[config.mk]
export PLATFORM = asap7
export DESIGN_NAME = alu_seq
export DESIGN_NICKNAME = d
export VERILOG_FILES = /design/src/rtl/alu_seq.sv
export SDC_FILE = /design/constraint.sdc
export NUM_CORES = 1
export LEC_CHECK = 0
export BUFFER_PORTS_ARGS = -buffer_cell BUFx2_ASAP7_75t_R
export CAP_MARGIN = 20
export CELL_PAD_IN_SITES_DETAIL_PLACEMENT = 1
export CELL_PAD_IN_SITES_GLOBAL_PLACEMENT = 2
export CORE_AREA = 1.5 1.5 44.4 23.2
export CORNER = TC
export DETAILED_ROUTE_END_ITERATION = 7
export DIE_AREA = 0 0 45.9 24.7
export PLACE_DENSITY_LB_ADDON = 0.1
export REMOVE_ABC_BUFFERS = 1
export SETUP_SLACK_MARGIN = 2.0
export SLEW_MARGIN = 20
export SYNTH_ARGS = -nofsm -noshare
export SYNTH_HDL_FRONTEND = slang
export SYNTH_SLANG_ARGS = --single-unit
[constraint.sdc]
# times in ps, capacitances in fF
create_clock -name clk -period 830 [get_ports clk]
set_clock_uncertainty 20 [all_clocks]
set_input_delay 41.5 -clock clk [delete_from_list [all_inputs] [get_ports clk]]
set_output_delay 41.5 -clock clk [all_outputs]
set_load 5 [all_outputs]
[src/rtl/alu_seq.sv]
// alu_seq: registered ALU with single-cycle logic/arith/shift/compare ops
// and iterative unsigned multiply (shift-add) and divide (restoring)
// behind a start/busy/done handshake.
module alu_seq #(
    parameter int unsigned WIDTH = 32
) (
    input  logic             clk,
    input  logic             rst,
    input  logic             start,
    input  logic [3:0]       op,
    input  logic [WIDTH-1:0] lt,
    input  logic [WIDTH-1:0] rt,
    output logic             busy,
    output logic             done,
    output logic [WIDTH-1:0] out,
    output logic [WIDTH-1:0] hi,
    output logic             zero_flag,
    output logic             ovf,
    output logic             dz
);

    localparam int unsigned SHW = $clog2(WIDTH);
    localparam int unsigned CW  = SHW + 1;
    localparam int unsigned MSB = WIDTH - 1;

    localparam logic [3:0] OP_MULU = 4'b1100;
    localparam logic [3:0] OP_DIVU = 4'b1101;

    typedef enum logic [1:0] {
        IDLE = 2'd0,
        MUL  = 2'd1,
        DIV  = 2'd2
    } state_t;

    state_t              state;
    logic [CW-1:0]       cnt;
    logic [WIDTH-1:0]    opb;
    logic [2*WIDTH-1:0]  acc;

    logic [WIDTH-1:0]    sum_c;
    logic [WIDTH-1:0]    diff_c;
    logic [SHW-1:0]      sh_c;
    logic [WIDTH-1:0]    res_c;
    logic                ovf_c;

    logic [WIDTH:0]      madd_c;
    logic [2*WIDTH-1:0]  mul_next_c;
    logic [WIDTH:0]      dr_c;
    logic [WIDTH:0]      dsub_c;
    logic [2*WIDTH-1:0]  div_next_c;

    // Single-cycle result and signed overflow for the current request
    always_comb begin
        sum_c  = lt + rt;
        diff_c = lt - rt;
        sh_c   = rt[SHW-1:0];
        res_c  = '0;
        ovf_c  = 1'b0;
        case (op)
            4'b0000: res_c = lt & rt;
            4'b0001: res_c = lt | rt;
            4'b0100,
            4'b0101: res_c = ~(lt | rt);
            4'b0010: begin
                res_c = sum_c;
                ovf_c = (lt[MSB] == rt[MSB]) && (sum_c[MSB] != lt[MSB]);
            end
            4'b0110: begin
                res_c = diff_c;
                ovf_c = (lt[MSB] != rt[MSB]) && (diff_c[MSB] != lt[MSB]);
            end
            // differing signs: lt negative means less; equal signs: difference sign
            4'b0011,
            4'b0111: res_c = {{(WIDTH-1){1'b0}},
                              (lt[MSB] != rt[MSB]) ? lt[MSB] : diff_c[MSB]};
            4'b1000: res_c = lt << sh_c;
            4'b1001: res_c = lt >> sh_c;
            4'b1010: res_c = $signed(lt) >>> sh_c;
            4'b1011: res_c = {{(WIDTH-1){1'b0}}, (lt < rt)};
            default: res_c = '0;
        endcase
    end

    // One iteration of shift-add multiply and restoring divide on acc
    always_comb begin
        madd_c     = {1'b0, acc[2*WIDTH-1:WIDTH]}
                   + (acc[0] ? {1'b0, opb} : {(WIDTH+1){1'b0}});
        mul_next_c = {madd_c, acc[WIDTH-1:1]};
        dr_c       = {acc[2*WIDTH-1:WIDTH], acc[WIDTH-1]};
        dsub_c     = dr_c - {1'b0, opb};
        if (!dsub_c[WIDTH]) begin
            div_next_c = {dsub_c[WIDTH-1:0], acc[WIDTH-2:0], 1'b1};
        end else begin
            div_next_c = {dr_c[WIDTH-1:0], acc[WIDTH-2:0], 1'b0};
        end
    end

    // Control FSM with registered results and handshake
    always_ff @(posedge clk) begin
        if (rst) begin
            state     <= IDLE;
            cnt       <= '0;
            opb       <= '0;
            acc       <= '0;
            busy      <= 1'b0;
            done      <= 1'b0;
            out       <= '0;
            hi        <= '0;
            zero_flag <= 1'b1;
            ovf       <= 1'b0;
            dz        <= 1'b0;
        end else begin
            done <= 1'b0;
            case (state)
                IDLE: begin
                    if (start) begin
                        if (op == OP_MULU) begin
                            state <= MUL;
                            cnt   <= CW'(WIDTH);
                            busy  <= 1'b1;
                            opb   <= lt;
                            acc   <= {{WIDTH{1'b0}}, rt};
                        end else if (op == OP_DIVU) begin
                            state <= DIV;
                            cnt   <= CW'(WIDTH);
                            busy  <= 1'b1;
                            opb   <= rt;
                            acc   <= {{WIDTH{1'b0}}, lt};
                        end else begin
                            out       <= res_c;
                            hi        <= '0;
                            zero_flag <= (res_c == '0);
                            ovf       <= ovf_c;
                            dz        <= 1'b0;
                            done      <= 1'b1;
                        end
                    end
                end
                MUL: begin
                    acc <= mul_next_c;
                    cnt <= cnt - CW'(1);
                    if (cnt == CW'(1)) begin
                        state     <= IDLE;
                        busy      <= 1'b0;
                        done      <= 1'b1;
                        out       <= mul_next_c[WIDTH-1:0];
                        hi        <= mul_next_c[2*WIDTH-1:WIDTH];
                        zero_flag <= (mul_next_c[WIDTH-1:0] == '0);
                        ovf       <= 1'b0;
                        dz        <= 1'b0;
                    end
                end
                DIV: begin
                    acc <= div_next_c;
                    cnt <= cnt - CW'(1);
                    if (cnt == CW'(1)) begin
                        state     <= IDLE;
                        busy      <= 1'b0;
                        done      <= 1'b1;
                        out       <= div_next_c[WIDTH-1:0];
                        hi        <= div_next_c[2*WIDTH-1:WIDTH];
                        zero_flag <= (div_next_c[WIDTH-1:0] == '0);
                        ovf       <= 1'b0;
                        dz        <= (opb == '0);
                    end
                end
                default: state <= IDLE;
            endcase
        end
    end

endmodule
* Word-level counts from Yosys, hierarchy flattened
Cells that the tools add are included.
** Word-level totals
- Flip-flop bits (word level) :: 173
- Output and inout bits :: 69
- Word-level logic and storage cells :: 128
- Input port bits :: 71
** Operators by class
- Equality and inequality tests :: 27
- Shift operators :: 3
- $add $sub $neg :: 5
- Reductions and logical operators :: 21
- Bitwise operators :: 3
- Muxes and demuxes :: 57
- $lt $le $gt $ge :: 1
** Operators by type and width (count)
- 2-to-1 mux 32 bit :: 13
- case mux 32 bit (10 select lines) :: 1
- 2-to-1 mux 64 bit :: 4
- case mux 32 bit (3 select lines) :: 2
- case mux 64 bit (3 select lines) :: 1
- zero test 32 bit :: 4
- adder 32 x 32 -> 33 bit :: 1
- subtractor 33 x 32 -> 33 bit :: 1
- adder 32 bit :: 1
- AND 32 bit :: 1
- less-than comparator 32 bit :: 1
- inverter 32 bit :: 1
- OR 32 bit :: 1
- left shift 32 x 5 -> 32 bit :: 1
- right shift 32 x 5 -> 32 bit :: 1
- >>> shifter 32 x 5 -> 32 bit :: 1
- subtractor 32 bit :: 1
- == test 4 bit, second input constant :: 6
- 2-to-1 mux 1 bit :: 21
- 2-to-1 mux 6 bit :: 3
- == test 4 x 3 -> 1 bit, second input constant :: 4
- case mux 6 bit (2 select lines) :: 1
- AND reduction 3 bit :: 4
- != test 2 bit, second input constant :: 5
- 23 further kinds :: 37

* Longest topological paths before layout
- Depth in word-level cells :: 8
- Gate-level depth with buffers :: 22

* Worst setup path before layout
No wires, ideal clock.
- Path kind :: register to register
- Start point :: reg acc[0]
- End point :: reg hi[28]
- Cell stages (with the launch flop) :: 22
- Buffers on the path :: 5
- Path slack :: 97.5 ps
- Data arrival time :: 706.8 ps
- Data required time :: 804.3 ps
- Cell sequence :: DFFHQNx1 BUFx2 BUFx2 BUFx2 BUFx2 BUFx2 NOR2x1 FAx1 INVx1 FAx1 OA21x2 OA33x2 AO221x1 OR2x2 OAI21x1 AO21x1 AO222x2 AOI22x1 OA22x2 XNOR2x2 AO32x1 OA21x2
** Between the ends
- Word-level cells in the longest chain between the ends :: 4
** Ends and longest elaborated chain
- from (decl) :: RTL line 38 : logic [2*WIDTH-1:0] acc;
- from (signal assigned) :: RTL line 122 : acc <= {{WIDTH{1'b0}}, rt};
- from (signal assigned) :: RTL line 128 : acc <= {{WIDTH{1'b0}}, lt};
- from (signal assigned) :: RTL line 140 : acc <= mul_next_c;
- 2-to-1 mux 32 bit :: RTL line 87 : + (acc[0] ? {1'b0, opb} : {(WIDTH+1){1'b0}});
- adder 32 x 32 -> 33 bit :: RTL line 87
- 2-to-1 mux 32 bit :: RTL line 142 : if (cnt == CW'(1)) begin
- case mux 32 bit (3 select lines) :: RTL line 114 : case (state)
- to (signal assigned) :: RTL line 147 : hi <= mul_next_c[2*WIDTH-1:WIDTH];
- to (signal assigned) :: RTL line 161 : hi <= div_next_c[2*WIDTH-1:WIDTH];
- to (decl) :: RTL line 16 : output logic [WIDTH-1:0] hi,
Every way passes these cells. The select of a mux whose other input is x is not followed.
A chain may end at the register's enable or synchronous reset.

* Worst setup path after layout
- Start point :: reg opb[0]
- End point :: reg hi[22]
** Between the ends
- Word-level cells in the longest chain between the ends :: 4
** Ends and longest elaborated chain
- from (decl) :: RTL line 37 : logic [WIDTH-1:0] opb;
- from (signal assigned) :: RTL line 121 : opb <= lt;
- from (signal assigned) :: RTL line 127 : opb <= rt;
- subtractor 33 x 32 -> 33 bit / 2-to-1 mux 32 bit (equally long branches) :: RTL line 90, 87
- 2-to-1 mux 64 bit / adder 32 x 32 -> 33 bit (equally long branches) :: RTL line 91, 87
- 2-to-1 mux 32 bit, on equally long branches :: RTL line 156, 142
- case mux 32 bit (3 select lines) (*) :: RTL line 114
Mark *: on every way between the ends. The rest lies on a longest branch, timed or not. The select of a mux whose other input is x is not followed.

==> out/metrics.cfg <==
[timing]
hold_viol_final = 0
rsz0062_at_grt = false
worst_hold_slack_ps = 9.52
max_freq_ghz = 1.48
setup_tns_ps = 0
drv_slew = 0
setup_violations = 0
setup_ws_ps = 154
layout_min_cycle_time_ps = 676
max_slew_margin_pct = 21.5
post-route-period-util_pct = 81.4
tightestPinTransition_ps = 251

[yosys]
synth.avg_cell_area_um2 = 0.111
yosysTopAreaCell = DFFHQNx1
ys_warn_count = 1
yosys-top-cells-area = DFFHQNx1 13%, OA211x2 7.8%, AO21x1 7.7%
synth_top_cell_area_share_pct = 13.4
syn_inst = 3373
ys_ff_latch = 173
yosysSeqAreaShare_pct = 13.4
synth.distinct_cells = 48
netlist_area_um2 = 375

[clocking]
clkTransAtPathRegs_ps = 14
postCtsSetupBuffers = 0
clock_latency_ps = 73
clock-sinks = 173
cts_made_buffers = 17
cts_resized = 0
cts_root_buf = BUFx16f
clockBufferDepth = 2
h-tree-depth = 4
cts_tree = done
ctsHoldBuffers = 0

[placed_design]
dpl.hpwl_mm = 10.2
post-place-ws_ps = 150
routabilityCongestion = 0.617
placed_area_um2 = 370
io_buffers = 139

[cells_and_area]
syn2layout_area_growth_pct = 1.66
fin_nets = 3324
antenna_cells = 0
final_area_um2 = 381
nFillCells = 6052
layout_common_cells = 328 x AO21x1, 258 x INVx1, 251 x OA211x2
drive_gt1_share_pct = 41.2
final_common_cell = AO21x1

[setup_path]
r2r_slack_ps = 154
start_kind = register
r2r-start = opb[0]
r2r-end = hi[22]
crit_required_ps = 864
reg2reg_depth = 16
startpoint = opb[0]
endpoint = hi[22]
worst_setup_path_end_kind = register
arrival_ps = 710
cp_max_fo = 33
worst-setup-path-type = reg2reg

[global_route]
grt_usage_pct = 13.5
grt-ovfl-total = 0
grt_pass1_wl_mm = 18.9
grt_max_degree = 77
grt_pass1_vias = 29100

[routing]
vias = 34000
wirelength_mm = 13.4
wl_per_cell_um = 3.89
routed_via_density = 9.83
drtIter0Drc = 838
postRouteAntennaNets = 0
drcViolationCount = 0
drt_pass1_iterations = 4

[min_path]
min_path_type = in2reg

[floorplan]
dieArea_um2 = 1130
coreArea_um2 = 915
start_util_pct = 41.0
die_w_um = 45.9
rows = 79
die_h_um = 24.7
io_pins = 140

[power]
p_per_area_nw_per_um2 = 3170
power.leakage_nw = 340
ir_drop_v = 0.00262

[status]
status = complete, no violations

[job]
maxCapViolations = 0

## area by class of cell
type | instances | area [um^2] | share of cell area (%)
flip-flops and latches | 173 | 50.5 | 13.2
inverters | 263 | 11.6 | 3.05
well taps | 198 | 5.77 | 1.51
multi-input cells | 2606 | 288 | 75.5
repair buffers | 185 | 15.2 | 3.99
clock buffers | 19 | 7.96 | 2.09
clock inverters | 12 | 2.41 | 0.631
## cell usage after synthesis, drive strengths merged
cell type,instances
AO22,26
AO222,6
AND3,166
OA211,251
OR4,37
AOI211,33
OA221,5
DFFHQN,173
OAI22,20
NOR3,8
OA22,27
MAJ,76
AO211,20
OA31,18
OR5,9
OAI21,63
AO33,1
AOI21,63
OR2,79
FA,7
INV,263
OA222,1
AO32,55
AO21,330
AND4,61
NOR2,150
OR3,142
OA33,7
OA21,250
AOI22,15
XOR2,46
AND2,187
AND5,25
XNOR2,130
AO221,57
NAND2,187
AO31,14
BUF,331
NAND3,8
AOI221,26
## through the flow
stage | cells | utilization, % | total power [W]
3_5_place_dp | 3422 | 40.5 | 0.000859
5_1_grt | 3456 | 41.7 | 0.00124
6_report | 3456 | 41.7 | 0.00121
4_1_cts | 3453 | 41.6 | 0.00121
2_1_floorplan | 3042 | - | 0.000731
3_3_place_gp | 3420 | 40.4 | 0.000856
## flip-flops by register name, summed over array words and instances, names as in the netlist
signal / cells
acc: 64
busy: 1
cnt: 6
done: 1
dz: 1
hi: 32
opb: 32
out: 32
ovf: 1
state: 2
zero_flag: 1
## worst max-delay path: stages (launching register included)
cell and delay (ps):
DFFHQNx1 65, INVx1 26, NAND2x1 16, FAx1 48, NOR2x1 25, AO221x1 42
AO221x1 37, AND5x1 30, OA211x2 37, OA31x2 27, OA21x2 27, OA31x2 27
XOR2x2 81, BUFx6f 55, OR3x1 25, AND3x1 32, OA31x2 30
## power breakdown
group	switching, W	total [W]	internal [W]
Clock	0.000125	0.000353	0.000228
Combinational	0.000313	0.000563	0.000250
Sequential	0.0000224	0.000294	0.000272
## logic make-up (layout without fill, tap and decap cells)
| family | count (synthesis) | count (layout) | synth area share [%] |
|---|---|---|---|
| adders and majority gates | 83 | 83 | 3.04 |
| AOI/OAI and AO/OA | 1288 | 1288 | 40.5 |
| xor gates and xnor gates | 176 | 176 | 7.53 |
| and+or+nand+nor | 1059 | 1059 | 25.6 |
| DFF | 173 | 173 | 13.4 |
| buffers and inverters | 594 | 479 | 9.82 |
## worst min-delay path by stage
stage	slack, ps	cells past startpoint	end	start
finish	10	3	state[1]	start
floorplan	16	1	cnt[2]	rst
global route	6	3	state[1]	start
detailed placement	38	1	out[2]	out[2]
CTS	3	3	state[1]	start
global placement	38	1	out[6]	out[6]
## metal layers
| metal | routed length [um] | track usage, % |
|---|---|---|
| M2 | 5570 | 33.5 |
| M3 | 6350 | 26.8 |
| M4 | 1200 | 2.79 |
| M5 | 312 | 2.25 |
| M6 | 0 | 0 |
| M7 | 4 | 0 |
Power figures use the tool's default switching activity.
